[src/rtl/load_unit.sv]
// Load unit: decodes RISC-V load width, issues one or two aligned memory reads
// (two when the access crosses a word boundary), then aligns and extends the result.
module load_unit #(
  parameter int XLEN          = 32,
  parameter int ADDR_W        = 32,
  parameter int MISALIGNED_EN = 1
) (
  input  logic              clk,
  input  logic              rst_n,
  input  logic              req_valid,
  output logic              req_ready,
  input  logic [ADDR_W-1:0] req_addr,
  input  logic [2:0]        req_funct3,
  output logic              mem_req_valid,
  input  logic              mem_req_ready,
  output logic [ADDR_W-1:0] mem_addr,
  input  logic              mem_rvalid,
  input  logic [XLEN-1:0]   mem_rdata,
  output logic              rsp_valid,
  input  logic              rsp_ready,
  output logic [XLEN-1:0]   rsp_data,
  output logic              rsp_err,
  output logic [2:0]        dbg_state
);

  // Handshakes: a transfer happens on a rising edge where valid && ready;
  // the sender holds valid and its payload stable until that edge.

  localparam int BYTES = XLEN / 8;
  localparam int OFF_W = $clog2(BYTES);

  typedef enum logic [2:0] {IDLE, ISSUE0, WAIT0, ISSUE1, WAIT1, RESP} state_t;

  state_t            state_q;
  logic [ADDR_W-1:0] addr_q;
  logic [2:0]        funct3_q;
  logic [XLEN-1:0]   beat0_q, beat1_q;
  logic              req_ready_q, mem_req_valid_q, rsp_valid_q, rsp_err_q;
  logic [ADDR_W-1:0] mem_addr_q;

  function automatic logic [3:0] size_of(input logic [2:0] f3);
    return 4'd1 << f3[1:0];
  endfunction

  function automatic logic crosses(input logic [OFF_W-1:0] off, input logic [2:0] f3);
    return (int'(off) + int'(size_of(f3))) > BYTES;
  endfunction

  function automatic logic illegal(input logic [2:0] f3);
    return (f3 == 3'b111) || ((XLEN != 64) && ((f3 == 3'b011) || (f3 == 3'b110)));
  endfunction

  logic              req_err;
  logic [ADDR_W-1:0] req_aligned, line0_q, line1_q;
  logic              cross_q;
  logic [OFF_W-1:0]  off_q;

  assign req_err     = illegal(req_funct3) ||
                       ((MISALIGNED_EN == 0) && crosses(req_addr[OFF_W-1:0], req_funct3));
  assign req_aligned = {req_addr[ADDR_W-1:OFF_W], {OFF_W{1'b0}}};
  assign off_q       = addr_q[OFF_W-1:0];
  assign cross_q     = crosses(off_q, funct3_q);
  assign line0_q     = {addr_q[ADDR_W-1:OFF_W], {OFF_W{1'b0}}};
  assign line1_q     = line0_q + ADDR_W'(BYTES);

  // Shift the wanted bytes to the top, then shift back arithmetically or logically.
  logic [XLEN-1:0] raw, shl, fmt;
  logic [6:0]      shamt;
  always_comb begin
    raw   = XLEN'({beat1_q, beat0_q} >> {off_q, 3'b000});
    shamt = 7'(XLEN) - {size_of(funct3_q), 3'b000};
    shl   = raw << shamt;
    if (funct3_q[2] || (funct3_q[1:0] == 2'b11)) fmt = shl >> shamt;
    else                                          fmt = $unsigned($signed(shl) >>> shamt);
  end

  always_ff @(posedge clk or negedge rst_n) begin
    if (!rst_n) begin
      state_q         <= IDLE;
      addr_q          <= '0;
      funct3_q        <= '0;
      beat0_q         <= '0;
      beat1_q         <= '0;
      req_ready_q     <= 1'b0;
      mem_req_valid_q <= 1'b0;
      mem_addr_q      <= '0;
      rsp_valid_q     <= 1'b0;
      rsp_err_q       <= 1'b0;
    end else begin
      case (state_q)
        IDLE: begin
          req_ready_q <= 1'b1;
          if (req_valid && req_ready_q) begin
            addr_q      <= req_addr;
            funct3_q    <= req_funct3;
            beat0_q     <= '0;
            beat1_q     <= '0;
            req_ready_q <= 1'b0;
            if (req_err) begin
              state_q     <= RESP;
              rsp_valid_q <= 1'b1;
              rsp_err_q   <= 1'b1;
            end else begin
              state_q         <= ISSUE0;
              mem_req_valid_q <= 1'b1;
              mem_addr_q      <= req_aligned;
            end
          end
        end
        ISSUE0: if (mem_req_ready) begin
          mem_req_valid_q <= 1'b0;
          state_q         <= WAIT0;
        end
        WAIT0: if (mem_rvalid) begin
          beat0_q <= mem_rdata;
          if (cross_q) begin
            state_q         <= ISSUE1;
            mem_req_valid_q <= 1'b1;
            mem_addr_q      <= line1_q;
          end else begin
            state_q     <= RESP;
            rsp_valid_q <= 1'b1;
            rsp_err_q   <= 1'b0;
          end
        end
        ISSUE1: if (mem_req_ready) begin
          mem_req_valid_q <= 1'b0;
          state_q         <= WAIT1;
        end
        WAIT1: if (mem_rvalid) begin
          beat1_q     <= mem_rdata;
          state_q     <= RESP;
          rsp_valid_q <= 1'b1;
          rsp_err_q   <= 1'b0;
        end
        RESP: if (rsp_ready) begin
          rsp_valid_q <= 1'b0;
          req_ready_q <= 1'b1;
          state_q     <= IDLE;
        end
        default: state_q <= IDLE;
      endcase
    end
  end

  assign req_ready     = req_ready_q;
  assign mem_req_valid = mem_req_valid_q;
  assign mem_addr      = mem_addr_q;
  assign rsp_valid     = rsp_valid_q;
  assign rsp_err       = rsp_err_q;
  // Data is a pure function of held registers, so it is stable for the whole RESP.
  assign rsp_data      = (rsp_valid_q && !rsp_err_q) ? fmt : '0;
  assign dbg_state     = state_q;

endmodule

[config.mk]
export PLATFORM = asap7
export DESIGN_NAME = load_unit
export DESIGN_NICKNAME = d
export VERILOG_FILES = /design/src/rtl/load_unit.sv
export SDC_FILE = /design/constraint.sdc
export NUM_CORES = 1
export LEC_CHECK = 0
export BUFFER_PORTS_ARGS = -buffer_cell BUFx2_ASAP7_75t_R
export CAP_MARGIN = 20
export CORE_ASPECT_RATIO = 0.5
export CORE_MARGIN = 0.5
export CORE_UTILIZATION = 50
export CORNER = TC
export CTS_BUF_LIST = BUFx4_ASAP7_75t_R
export DETAILED_ROUTE_END_ITERATION = 7
export PLACE_DENSITY = 0.75
export RECOVER_POWER = 50
export SETUP_SLACK_MARGIN = 30.0
export SKIP_LAST_GASP = 1
export SYNTH_ARGS = -nofsm -noshare
export SYNTH_HDL_FRONTEND = slang
export SYNTH_SLANG_ARGS = --single-unit
[constraint.sdc]
# times in ps, capacitances in fF
create_clock -name clk -period 580 [get_ports clk]
set_input_delay 29 -clock clk [delete_from_list [all_inputs] [get_ports clk]]
set_output_delay 29 -clock clk [all_outputs]
set_load 1 [all_outputs]
Word-level counts from Yosys, hierarchy flattened
Index checks and enable logic that the tools add are counted.
- magnitude comparators: 1
- shift-type cells: 5
- reductions and logical operators: 23
- $add $sub $neg: 3
- multiplexer cells: 40
- eq/ne operators: 20
- operators by type and width (kind ; count):
    32-bit 2-to-1 mux ; 8
    32-bit one-hot mux with 2 select lines ; 3
    64-bit by 5-bit right shift with 32-bit output ; 1
    32-bit by 3-bit adder with 32-bit output, second input constant ; 1
    32-bit by 7-bit << shifter with 32-bit output ; 1
    32-bit by 7-bit right shift with 32-bit output ; 1
    32-bit by 7-bit >>> shifter with 32-bit output ; 1
    3-bit 2-to-1 mux ; 8
    2-bit != test, second input constant ; 10
    3-bit one-hot mux with 6 select lines ; 1
    6-bit AND reduction ; 3
    1-bit 2-to-1 mux ; 16
    3-bit equality test, second input constant ; 4
    3-bit by 2-bit equality test with 1-bit output, second input constant ; 3
    7-bit AND reduction ; 1
    6-bit by 7-bit subtractor with 7-bit output, first input constant ; 1
    1-bit one-hot mux with 3 select lines ; 2
    3-bit AND reduction ; 2
    2-bit nonzero test ; 3
    3-bit nonzero test ; 2
    2-bit by 4-bit adder with 5-bit output ; 1
    5-bit by 3-bit greater-than comparator with 1-bit output, second input constant ; 1
    5-bit AND reduction ; 1
    1-bit one-hot mux with 4 select lines ; 1
    other kinds (12) ; 16
- word-level logic and storage cells: 102
- input bits: 73
- bits in registers: 138
- output and inout port bits: 71

Logic depth before layout (Yosys ltp)
Gate-level depths: netlist (run 1).
- depth after elaboration: 6
- mapped depth: 8
- gate-level depth less buffers: 5

Least setup slack after synthesis (run 1)
OpenSTA, ideal clock, no wires.
- kind: register -> register
- start point: register addr_q[7]
- end point: register mem_addr_q[25], in the netlist mem_addr[25]
- arrival time: 299.6 ps
- period minus slack after synthesis: 320.4 ps
- path slack: 259.6 ps
- path buffers: 1
- cell stages (with the launch flop): 7
- setup time: 20.8 ps
- data required time: 559.2 ps
- cell sequence: DFFASRHQNx1 OR3x1 BUFx2 OR4x1 OR4x1 XOR2x2 OA222x2
- cells in the longest elaborated chain, start to end: 4
- ends and longest elaborated chain (what ; RTL line ; text):
    start: declaration ; 35 ; logic [ADDR_W-1:0] addr_q;
    start signal: assignment ; 94 ; addr_q <= req_addr;
    32-bit by 3-bit adder with 32-bit output ; 64 ; assign line1_q = line0_q + ADDR_W'(BYTES);
    32-bit 2-to-1 mux ; 116 ; if (cross_q) begin
    32-bit 2-to-1 mux ; 114 ; WAIT0: if (mem_rvalid) begin
    32-bit one-hot mux with 2 select lines ; 90 ; case (state_q)
    end signal: assignment ; 106 ; mem_addr_q <= req_aligned;
    end signal: assignment ; 119 ; mem_addr_q <= line1_q;
    end: declaration ; 39 ; logic [ADDR_W-1:0] mem_addr_q;
Every way passes these cells. The select of a mux whose other input is x is not followed.
A chain may end at the register's enable or synchronous reset.

Final worst setup path (run 1)
- start point: register addr_q[0]
- end point: output rsp_data[20]
- cells in the longest elaborated chain, start to end: 5
- elaborated cells between the ends (all ways): 6
- those cells by class: shift: 4; mux: 2
- ends and longest elaborated chain (what ; RTL line ; text):
    64-bit by 5-bit right shift with 32-bit output * ; 70 ; raw = XLEN'({beat1_q, beat0_q} >> {off_q, 3'b000});
    32-bit by 7-bit << shifter with 32-bit output * ; 72 ; shl = raw << shamt;
    32-bit by 7-bit >>> shifter with 32-bit output or 32-bit by 7-bit right shift with 32-bit output (tied branches) ; 74, 73 ;
    32-bit 2-to-1 mux * ; 73 ; if (funct3_q[2] || (funct3_q[1:0] == 2'b11)) fmt = shl >> shamt;
    32-bit 2-to-1 mux * ; 152 ; assign rsp_data = (rsp_valid_q && !rsp_err_q) ? fmt : '0;
    end: declaration ; 21 ; output logic [XLEN-1:0] rsp_data,
Every way passes the cells marked *; elsewhere a longest branch is shown, timed or not.

==> results of run 1 <==
[registers in the layout, indices dropped and copies added, names as in the netlist]
| register | cells |
|---|---|
| req_ready | 1 |
| funct3_q | 3 |
| addr_q | 32 |
| beat0_q | 32 |
| mem_req_valid | 1 |
| rsp_err | 1 |
| beat1_q | 24 |
| mem_addr | 30 |
| dbg_state | 3 |
| rsp_valid | 1 |
[stage by stage]
step / std cells / power (mW) / area, sq um
final: 1328 / 1.543 / 142.0
after global routing: 1328 / 1.598 / 142.0
after CTS: 1318 / 1.536 / 141.3
after detailed placement: 1171 / 1.357 / 130.0
after global placement: 1170 / 1.344 / 129.8
after floorplan: 1010 / 1.195 / 121.4
[how the worst max path moves through the flow]
| stage | start | end | cells after the start |
|---|---|---|---|
| floorplan | addr_q[7] | mem_addr[25] | 6 |
| global placement | dbg_state[1] | mem_addr[31] | 5 |
| detailed placement | dbg_state[1] | mem_addr[31] | 5 |
| CTS | addr_q[0] | rsp_data[20] | 6 |
| global route | addr_q[0] | rsp_data[20] | 6 |
| finish | addr_q[0] | rsp_data[20] | 6 |
[power groups by stage]
stage / Clock, mW / Sequential, mW / Combinational [mW]
after floorplan: 0 / 0.481 / 0.714
after global placement: 0 / 0.518 / 0.826
after global routing: 0.179 / 0.522 / 0.897
final: 0.170 / 0.514 / 0.859
after detailed placement: 0 / 0.519 / 0.838
after CTS: 0.170 / 0.513 / 0.853
[logic make-up (layout without fill, tap and decap cells)]
kind of cell	after synthesis	in the layout
XOR/XNOR	16	16
AO/OA/AOI/OAI	319	319
AND/OR/NAND/NOR	240	240
buffers and inverters	177	417
flip-flops	128	128
other	2	130
[cell usage in the layout (no fill, tap or decap), types with 19 or more instances in the layout]
cell / netlist / layout
INVx1: 107 / 107
NOR2x1: 39 / 39
OR4x1: 23 / 23
AO21x1: 128 / 128
AND2x2: 19 / 19
OA21x2: 74 / 74
BUFx2: 64 / 267
OR3x1: 27 / 27
TIEHIx1: 1 / 128
AND3x1: 67 / 67
OA211x2: 82 / 82
DFFASRHQNx1: 128 / 128
NAND2x1: 47 / 47
BUFx4: 0 / 20
[layout make-up]
cell class                 count  area [sq um]  share of cell area (%)
inverter                     107         4.680                   3.297
timing repair buffer         278         20.66                   14.55
multi-input combinational    575         57.23                   40.31
tie                          130         5.686                   4.005
clock buffer                  20         2.041                   1.438
tap                           78         2.274                   1.602
sequential                   128         48.52                   34.18
clock inverter                12        0.8748                  0.6162
[routing by layer]
layer | vias up | GRT usage [%] | part of all wire (%)
M3 | 794 | 26.55 | 50
M1 | 3648 | - | -
M5 | 0 | 2.819 | 3.3
M6 | 0 | 0 | 0
M7 | - | 0 | 0
M4 | 139 | 3.119 | 12
M2 | 5284 | 30.37 | 35
[critical path: cells and delay by family (launching register included)]
family | cells | cell delay (ps)
and+or+nand+nor | 1 | 31
AOI/OAI and AO/OA | 3 | 153
buffers and inverters | 2 | 78
DFF | 1 | 105
==> results.py, run 1 <==
metrics = {
    "synthesis": {
        "postSynthAreaPerCell_sq_um": 0.1313,
        "yosysWarnings": 1,
        "synth.ff_latch_count": 128,
        "ys.flop_type": "DFFASRHQNx1",
        "synth_area_sq_um": 115.8,
        "syn_inst": 882,
        "synthXorXnorAreaFrac_pct": 2.216,
        "synthTopCellsByArea": "DFFASRHQNx1 (42%), AO21x1 (9.7%), OA211x2 (8.3%)",
        "ys_seq_area_share_pct": 41.90,
        "yosys.area_share.adder_pct": 0,
        "synth-compound-area-share_pct": 28.44,
        "synthDistinctLibCells": 33,
        "synthArstFlopShare_pct": 100.0,
        "synthSimpleGateAreaFrac_pct": 18.76,
        "synth_area_leader_cell": "DFFASRHQNx1",
        "synth_common_cells": "AO21x1 (128), DFFASRHQNx1 (128), INVx1 (107)",
        "synth_top_area_share_pct": 41.90,
        "synth_comb_area_leader": "compound AO/OA/AOI/OAI gates",
    },
    "timing": {
        "fin_ws_ps": 101.4,
        "slew_headroom_pct": -35.37,
        "post-route-period-util_pct": 82.51,
        "worst_slew_pin_slew_ps": 433.2,
        "fmax_ghz": 2.090,
        "slew_viol_final": 90,
        "hold_viol": 0,
        "tns_ps": 0,
        "worst_hold_slack_ps": 3.984,
        "post-route-min-period_ps": 478.6,
        "setup_viol": 0,
        "finalClockSkew_ps": 5.152,
        "rsz0062_at_grt": "false",
    },
    "global_routing": {
        "grt_pass1_wl_mm": 4.374,
        "grt_max_degree": 90,
        "grt.total_usage_pct": 12.85,
        "grt_overflow": 0,
        "grt_pass1_vias": 8852,
    },
    "layout": {
        "num_antenna_cells": 0,
        "post-route-util_pct": 62.89,
        "fin_nets": 1310,
        "fillers": 1221,
        "area_growth_pct": 22.60,
        "drive_above_1_share_pct": 41.20,
    },
    "clock_network": {
        "htree_levels": 4,
        "numCtsBuffers": 17,
        "postCtsSetupRepairBufs": 0,
        "root_buffer": "BUFx4",
        "clock-sinks": 128,
        "clk_path_buf_depth": 2,
        "cts_hold_buffers": 115,
        "cts_tree": "built",
        "ctsResizeCount": 0,
        "clkTransAtPathRegs_ps": 24,
        "insertion_delay_ps": 75,
    },
    "die": {
        "coreArea_sq_um": 225.7,
        "initial_core_util_pct": 51.29,
        "dieArea_sq_um": 264.9,
        "die_x_um": 22.52,
        "fp-row-count": 39,
        "die_h_um": 11.76,
        "ios": 144,
    },
    "worst_hold_path": {
        "hold_path_end": "beat0_q[15]",
        "hold_start": "mem_rdata[15]",
        "hold_path_depth": 4,
        "hold_path.class": "primary input to flip-flop",
    },
    "detailed_routing": {
        "drt.antenna.violating_nets": 0,
        "drt_pass1_iterations": 4,
        "via_count": 9865,
        "wl_m4_um": 326,
        "drtIter0Drc": 287,
        "wl_m3_mm": 1.399,
        "wl_per_cell_um": 2.104,
        "drt-total-wl_mm": 2.794,
        "wl_m2_um": 976,
        "drc_errors": 0,
        "via_per_inst": 7.428,
    },
    "worst_setup_path": {
        "r2r_slack_ps": 152,
        "critPathKind": "flip-flop to primary output",
        "r2r-end": "mem_addr[31]",
        "slowest_delay_ps": 105,
        "cp-start-kind": "flip-flop",
        "path_max_fanout": 17,
        "path_common_cell": "OA211x2",
        "cp_cell_sequence": "INVx1 -> OA211x2 -> OR3x1 -> OA211x2 -> OA21x2 -> BUFx2",
        "required_ps": 551,
        "slowest_stage": "DFFASRHQNx1",
        "cp_data_arrival_time_ps": 450,
        "r2r-start": "dbg_state[1]",
        "reg2regPathDepth": 5,
        "cp-end-kind": "primary output",
    },
    "pwr": {
        "powerDensity_nw_per_um2": 10870,
        "swShare_pct": 41.23,
        "pwr-share-clk_pct": 11.0,
        "p_seq_share_pct": 33.3,
        "power_leakage_nw": 105.0,
        "comb_power_share_pct": 55.7,
        "intPower_mw": 0.9066,
        "p_sw_mw": 0.6362,
        "peakVddDrop_mv": 4.191,
    },
    "flow_run": {
        "max_cap_violations": 0,
    },
    "placement": {
        "place_hpwl_mm": 1.928,
        "port_buffers": 141,
        "pre_cts_ws_ps": 158.6,
        "gp_congestion": 0.5802,
    },
    "status": {
        "outcome": "finished, violations left",
        "violations": "max-slew violations",
    },
}
Note: power is estimated with default switching activity, not from simulation.
==> run 2: changes to the inputs <==
- clock period: 580 -> 493 ps (I/O delays scaled with it)
==> run 2 against run 1 <==
Against the previous run: the run still ends with max-slew violations unresolved; via count increased by 2.1%; wire length increased by 1.0%; worst setup slack got worse by 44 ps; core utilization increased by 0.85 points; clock power increased by 14%; power increased by 18%; cell area increased by 1.3%; clock-buffer cell count increased by 1; first-iteration DRC count decreased by 24%; hold slack improved by 0.072 ps; sequential power increased by 17%; sequential share of layout area decreased by 0.45 points; critical path type unchanged; critical endpoint unchanged; largest power group unchanged.
==> results.py, run 2 (synthesis gave the netlist of run 1 again) <==
metrics = {
    "clock_network": {
        "clock-sinks": 128,
        "insertion_delay_ps": 75,
        "cts_tree": "built",
        "htree_levels": 4,
        "root_buffer": "BUFx4",
        "postCtsSetupRepairBufs": 0,
        "clkTransAtPathRegs_ps": 22,
        "clk_path_buf_depth": 2,
        "numCtsBuffers": 17,
    },
    "die": {
        "die_x_um": 22.52,
        "coreArea_sq_um": 225.7,
        "die_h_um": 11.76,
        "fp-row-count": 39,
        "dieArea_sq_um": 264.9,
        "initial_core_util_pct": 51.29,
        "ios": 144,
    },
    "global_routing": {
        "grt.total_usage_pct": 13.00,
        "grt_max_degree": 90,
        "grt_overflow": 0,
        "grt_pass1_wl_mm": 4.430,
        "grt_pass1_vias": 9085,
    },
    "worst_setup_path": {
        "critPathKind": "flip-flop to primary output",
        "cp_num_buf_inv": 2,
        "cp-start-kind": "flip-flop",
        "slowest_delay_ps": 118,
        "required_ps": 468,
        "cp_cell_sequence": "BUFx6f -> NAND2x1 -> OA211x2 -> OA21x2 -> OA21x2 -> BUFx2",
        "path_max_fanout": 68,
        "path_delay_family": "flip-flops",
        "path_common_cell": "OA21x2",
        "cp-end-kind": "primary output",
        "cp_data_arrival_time_ps": 411,
        "slowest_stage": "DFFASRHQNx1",
    },
    "timing": {
        "finalClockSkew_ps": 5.086,
        "slew_headroom_pct": -36.25,
        "tns_ps": 0,
        "setup_viol": 0,
        "post-route-min-period_ps": 435.5,
        "rsz0062_at_grt": "false",
        "post-route-period-util_pct": 88.33,
        "slew_viol_final": 90,
        "hold_viol": 0,
        "fmax_ghz": 2.296,
        "worst_slew_pin_slew_ps": 436.0,
    },
    "detailed_routing": {
        "wl_m2_um": 992,
        "drtIter0Drc": 217,
        "wl_m3_mm": 1.397,
        "drc_errors": 0,
        "drt.antenna.violating_nets": 0,
        "drt_pass1_iterations": 4,
        "wl_per_cell_um": 2.083,
        "via_per_inst": 7.432,
        "via_count": 10070,
        "wl_m4_um": 358,
        "drt-total-wl_mm": 2.823,
    },
    "status": {
        "outcome": "finished, violations left",
        "violations": "max-slew violations",
    },
    "layout": {
        "fillers": 1280,
        "post-route-util_pct": 63.73,
        "drive_above_1_share_pct": 42.44,
        "layout_commonest_cell": "BUFx2",
        "seq_area_sq_um": 48.52,
        "mostFrequentLayoutCells": "BUFx2 (294), AO21x1 (128), DFFASRHQNx1 (128), TIEHIx1 (128), INVx1 (107)",
        "multi_input_area_sq_um": 57.23,
        "instances_no_fill": 1355,
        "fin_nets": 1338,
        "area_growth_pct": 24.25,
        "num_antenna_cells": 0,
    },
    "placement": {
        "place_inst": 1172,
        "place_hpwl_mm": 1.893,
        "port_buffers": 141,
        "gp_congestion": 0.5663,
    },
    "pwr": {
        "powerDensity_nw_per_um2": 12610,
        "pwr-share-clk_pct": 10.7,
        "power_leakage_nw": 106.7,
        "intPower_mw": 1.070,
        "swShare_pct": 41.01,
        "peakVddDrop_mv": 5.378,
        "p_sw_mw": 0.7439,
        "p_seq_share_pct": 33.1,
        "comb_power_share_pct": 56.3,
    },
    "worst_hold_path": {
        "hold_path.class": "primary input to flip-flop",
    },
    "flow_run": {
        "max_cap_violations": 0,
    },
}
==> run 2: cell types whose count changed in the layout (fill, tap and decap cells not counted) <==
| cell | previous run | this run |
|---|---|---|
| INVx4 | 3 | 0 |
| BUFx10 | 1 | 0 |
| BUFx4 | 20 | 21 |
| BUFx2 | 267 | 294 |
| BUFx6f | 2 | 4 |
| INVx5 | 1 | 0 |
| INVx2 | 5 | 7 |
==> run 2: tightest hold or removal path, cell delays in order <==
cell    delay (ps)
BUFx2           15
BUFx2           18
BUFx2           17
AO21x1          20
==> run 2: layout make-up <==
cell class	instances	area share (%)
tap	78	1.581
multi-input combinational	575	39.78
clock inverter	10	0.4358
clock buffer	21	1.490
timing repair buffer	306	15.79
inverter	107	3.253
sequential	128	33.73
tie	130	3.952
==> run 2: worst paths after layout <==
kind / cells after the start / start / endpoint / slack, ps
max: 6 / addr_q[1] / rsp_data[20] / 58
min: 4 / req_addr[9] / addr_q[9] / 4
max reg2reg: 5 / dbg_state[1] / mem_addr[16] / 83
min reg2reg: 1 / mem_addr[9] / mem_addr[9] / 58
max in group asynchronous: 4 / rst_n / req_ready / 224
min in group asynchronous: 3 / rst_n / mem_addr[19] / 58
==> run 2: metrics by stage <==
stage	hold WS [ps]	worst slack (ps)	cell area (sq um)	power, mW
after global placement	50.59	99.63	130.0	1.584
after floorplan	3.487	172.6	121.4	1.406
after global routing	0.1187	48.31	143.9	1.879
after detailed placement	50.71	89.76	130.1	1.598
after CTS	0.5963	65.81	142.8	1.806
final	4.056	57.51	143.9	1.814
==> run 2: timing repair <==
action	4_1_cts	5_1_grt
resized for setup	0	0
hold endpoints to repair	150	26
endpoints found under the setup margin	0	0
hold buffers	136	16
==> run 2: power groups by stage <==
| stage | registers, mW | clock network, mW | logic (mW) |
|---|---|---|---|
| after global placement | 0.604 | 0 | 0.980 |
| after CTS | 0.598 | 0.195 | 1.01 |
| after global routing | 0.608 | 0.205 | 1.07 |
| after detailed placement | 0.605 | 0 | 0.992 |
| after floorplan | 0.566 | 0 | 0.839 |
| final | 0.600 | 0.194 | 1.02 |
==> run 2: metal layers <==
layer	up-vias	share of wire [%]	GRT usage, %
M7	-	0	0
M1	3703	-	-
M4	142	13	3.192
M5	0	2.7	2.644
M6	0	0	0
M2	5391	35	30.84
M3	834	49	26.89
==> run 3: changes to the inputs <==
- PLACE_DENSITY: 0.75 -> 0.73
==> run 3 against run 2 <==
Against the previous run: core utilization fell by 0.077 points; sequential cell count is the same; sequential share of layout area is essentially flat; clock skew is 0.90 ps higher; hold slack lost 0.24 ps; cell area fell by 0.12%; critical path depth is the same; final cell count decreased by 0.30%; via count rose by 0.17%; the run still ends with max-slew violations unresolved.
==> results.py, run 3 (synthesis gave the netlist of run 1 again) <==
metrics = {
    "pwr": {
        "totalPowerFinal_mw": 1.825,
        "power_leakage_nw": 106.7,
        "peakVddDrop_mv": 6.952,
        "powerDensity_nw_per_um2": 12700,
    },
    "clock_network": {
        "clk_path_buf_depth": 2,
        "clkTransAtPathRegs_ps": 22,
        "cts_tree": "built",
        "clock-sinks": 128,
        "root_buffer": "BUFx4",
        "insertion_delay_ps": 77,
        "htree_levels": 4,
        "numCtsBuffers": 17,
    },
    "worst_setup_path": {
        "path_common_cell": "OA21x2",
        "cp-start-kind": "flip-flop",
        "r2r-start": "addr_q[1]",
        "cp-end-kind": "primary output",
        "required_ps": 468,
        "r2r_slack_ps": 88,
        "cp_cell_sequence": "BUFx10 -> NAND2x1 -> OA211x2 -> OA21x2 -> OA21x2 -> BUFx2",
        "slowest_stage": "DFFASRHQNx1",
        "r2r-end": "mem_addr[31]",
        "slowest_delay_ps": 119,
        "cp_data_arrival_time_ps": 430,
        "path_max_fanout": 92,
        "reg2regPathDepth": 5,
        "path_delay_family": "flip-flops",
        "cp_num_buf_inv": 2,
        "critPathKind": "flip-flop to primary output",
    },
    "timing": {
        "worst_hold_slack_ps": 3.812,
        "slew_viol_final": 76,
        "fmax_ghz": 2.201,
        "rsz0062_at_grt": "false",
        "worst_slew_pin_slew_ps": 343.9,
        "setup_viol": 0,
        "post-route-period-util_pct": 92.16,
        "slew_headroom_pct": -7.458,
        "hold_viol": 0,
        "tns_ps": 0,
        "finalClockSkew_ps": 5.982,
        "post-route-min-period_ps": 454.4,
    },
    "layout": {
        "drive_above_1_share_pct": 42.26,
        "fin_nets": 1333,
        "fillers": 1274,
        "area_growth_pct": 24.10,
        "layout_commonest_cell": "BUFx2",
        "num_antenna_cells": 0,
        "mostFrequentLayoutCells": "BUFx2 (291), AO21x1 (128), DFFASRHQNx1 (128), TIEHIx1 (128), INVx1 (107)",
    },
    "global_routing": {
        "grt_pass1_wl_mm": 4.471,
        "grt.total_usage_pct": 13.19,
        "grt_overflow": 0,
        "grt_pass1_vias": 9193,
        "grt_max_degree": 93,
    },
    "die": {
        "die_h_um": 11.76,
        "ios": 144,
        "fp-row-count": 39,
        "die_x_um": 22.52,
        "initial_core_util_pct": 51.29,
        "coreArea_sq_um": 225.7,
        "dieArea_sq_um": 264.9,
    },
    "detailed_routing": {
        "wl_per_cell_um": 2.128,
        "drt-total-wl_mm": 2.875,
        "via_count": 10087,
        "drt_pass1_iterations": 4,
        "drc_errors": 0,
        "via_per_inst": 7.466,
        "drt.antenna.violating_nets": 0,
        "drtIter0Drc": 298,
    },
    "worst_hold_path": {
        "hold_start": "req_addr[21]",
        "hold_path_end": "addr_q[21]",
        "hold_path_depth": 4,
        "hold_path.class": "primary input to flip-flop",
    },
    "placement": {
        "place_hpwl_mm": 1.910,
        "port_buffers": 141,
        "gp_congestion": 0.5881,
    },
    "flow_run": {
        "max_cap_violations": 0,
    },
    "status": {
        "outcome": "finished, violations left",
        "violations": "max-slew violations",
    },
}
## run 3: changes by cell type in the layout (fill, tap and decap cells not counted), sizes merged
cell,delta
BUF,-4
## run 3: worst min-delay path: stages
cell	delay, ps
BUFx2	15
BUFx2	18
BUFx2	18
AO21x1	19
## run 3: layout make-up
type / instances / area, sq um / area share, %
tie: 130 / 5.686 / 3.957
timing repair buffer: 301 / 22.44 / 15.61
clock buffer: 22 / 2.245 / 1.563
clock inverter: 10 / 0.6269 / 0.4363
tap: 78 / 2.274 / 1.583
inverter: 107 / 4.680 / 3.257
multi-input combinational: 575 / 57.23 / 39.82
sequential: 128 / 48.52 / 33.77
## run 3: report_power, final
| group | leakage, nW | total (mW) | switching (mW) | internal, mW |
|---|---|---|---|---|
| sequential | 20.9 | 0.601 | 0.135 | 0.466 |
| clock | 3.21 | 0.198 | 0.114 | 0.0848 |
| combinational | 82.6 | 1.03 | 0.502 | 0.524 |
## run 3: routing by layer
| layer | part of all wire (%) | track usage, % | routed length, um | vias to the layer above |
|---|---|---|---|---|
| M4 | 12 | 3.441 | 357 | 140 |
| M6 | 0 | 0 | 0 | 0 |
| M3 | 50 | 27.50 | 1440 | 869 |
| M7 | 0 | 0 | 0 | - |
| M1 | - | - | - | 3694 |
| M5 | 2.7 | 2.755 | 79 | 0 |
| M2 | 35 | 30.80 | 998 | 5384 |
## run 3: worst max-delay path by stage
stage / startpoint / endpoint / slack (ps) / depth (start not counted)
final: addr_q[1] / rsp_data[8] / 39 / 6
after floorplan: addr_q[7] / mem_addr[25] / 173 / 6
after CTS: addr_q[1] / rsp_data[22] / 62 / 6
after detailed placement: addr_q[1] / mem_addr[31] / 92 / 5
after global placement: addr_q[1] / mem_addr[31] / 96 / 5
after global routing: addr_q[1] / rsp_data[16] / 40 / 6
## run 3: metrics by stage
stage / util [%] / area [sq um] / worst slack, ps / instances
floorplan: - / 121.4 / 172.6 / 1010
global placement: 57.53 / 129.9 / 96.44 / 1169
detailed placement: 57.62 / 130.1 / 91.53 / 1170
CTS: 63.35 / 143.0 / 61.58 / 1340
global route: 63.66 / 143.7 / 39.91 / 1351
finish: 63.66 / 143.7 / 38.63 / 1351
## run 3: timing repair
item | in CTS | in global routing
hold buffers | 138 | 11
hold endpoints to repair | 190 | 11
resized for setup | 0 | 0
setup buffers | 0 | 0
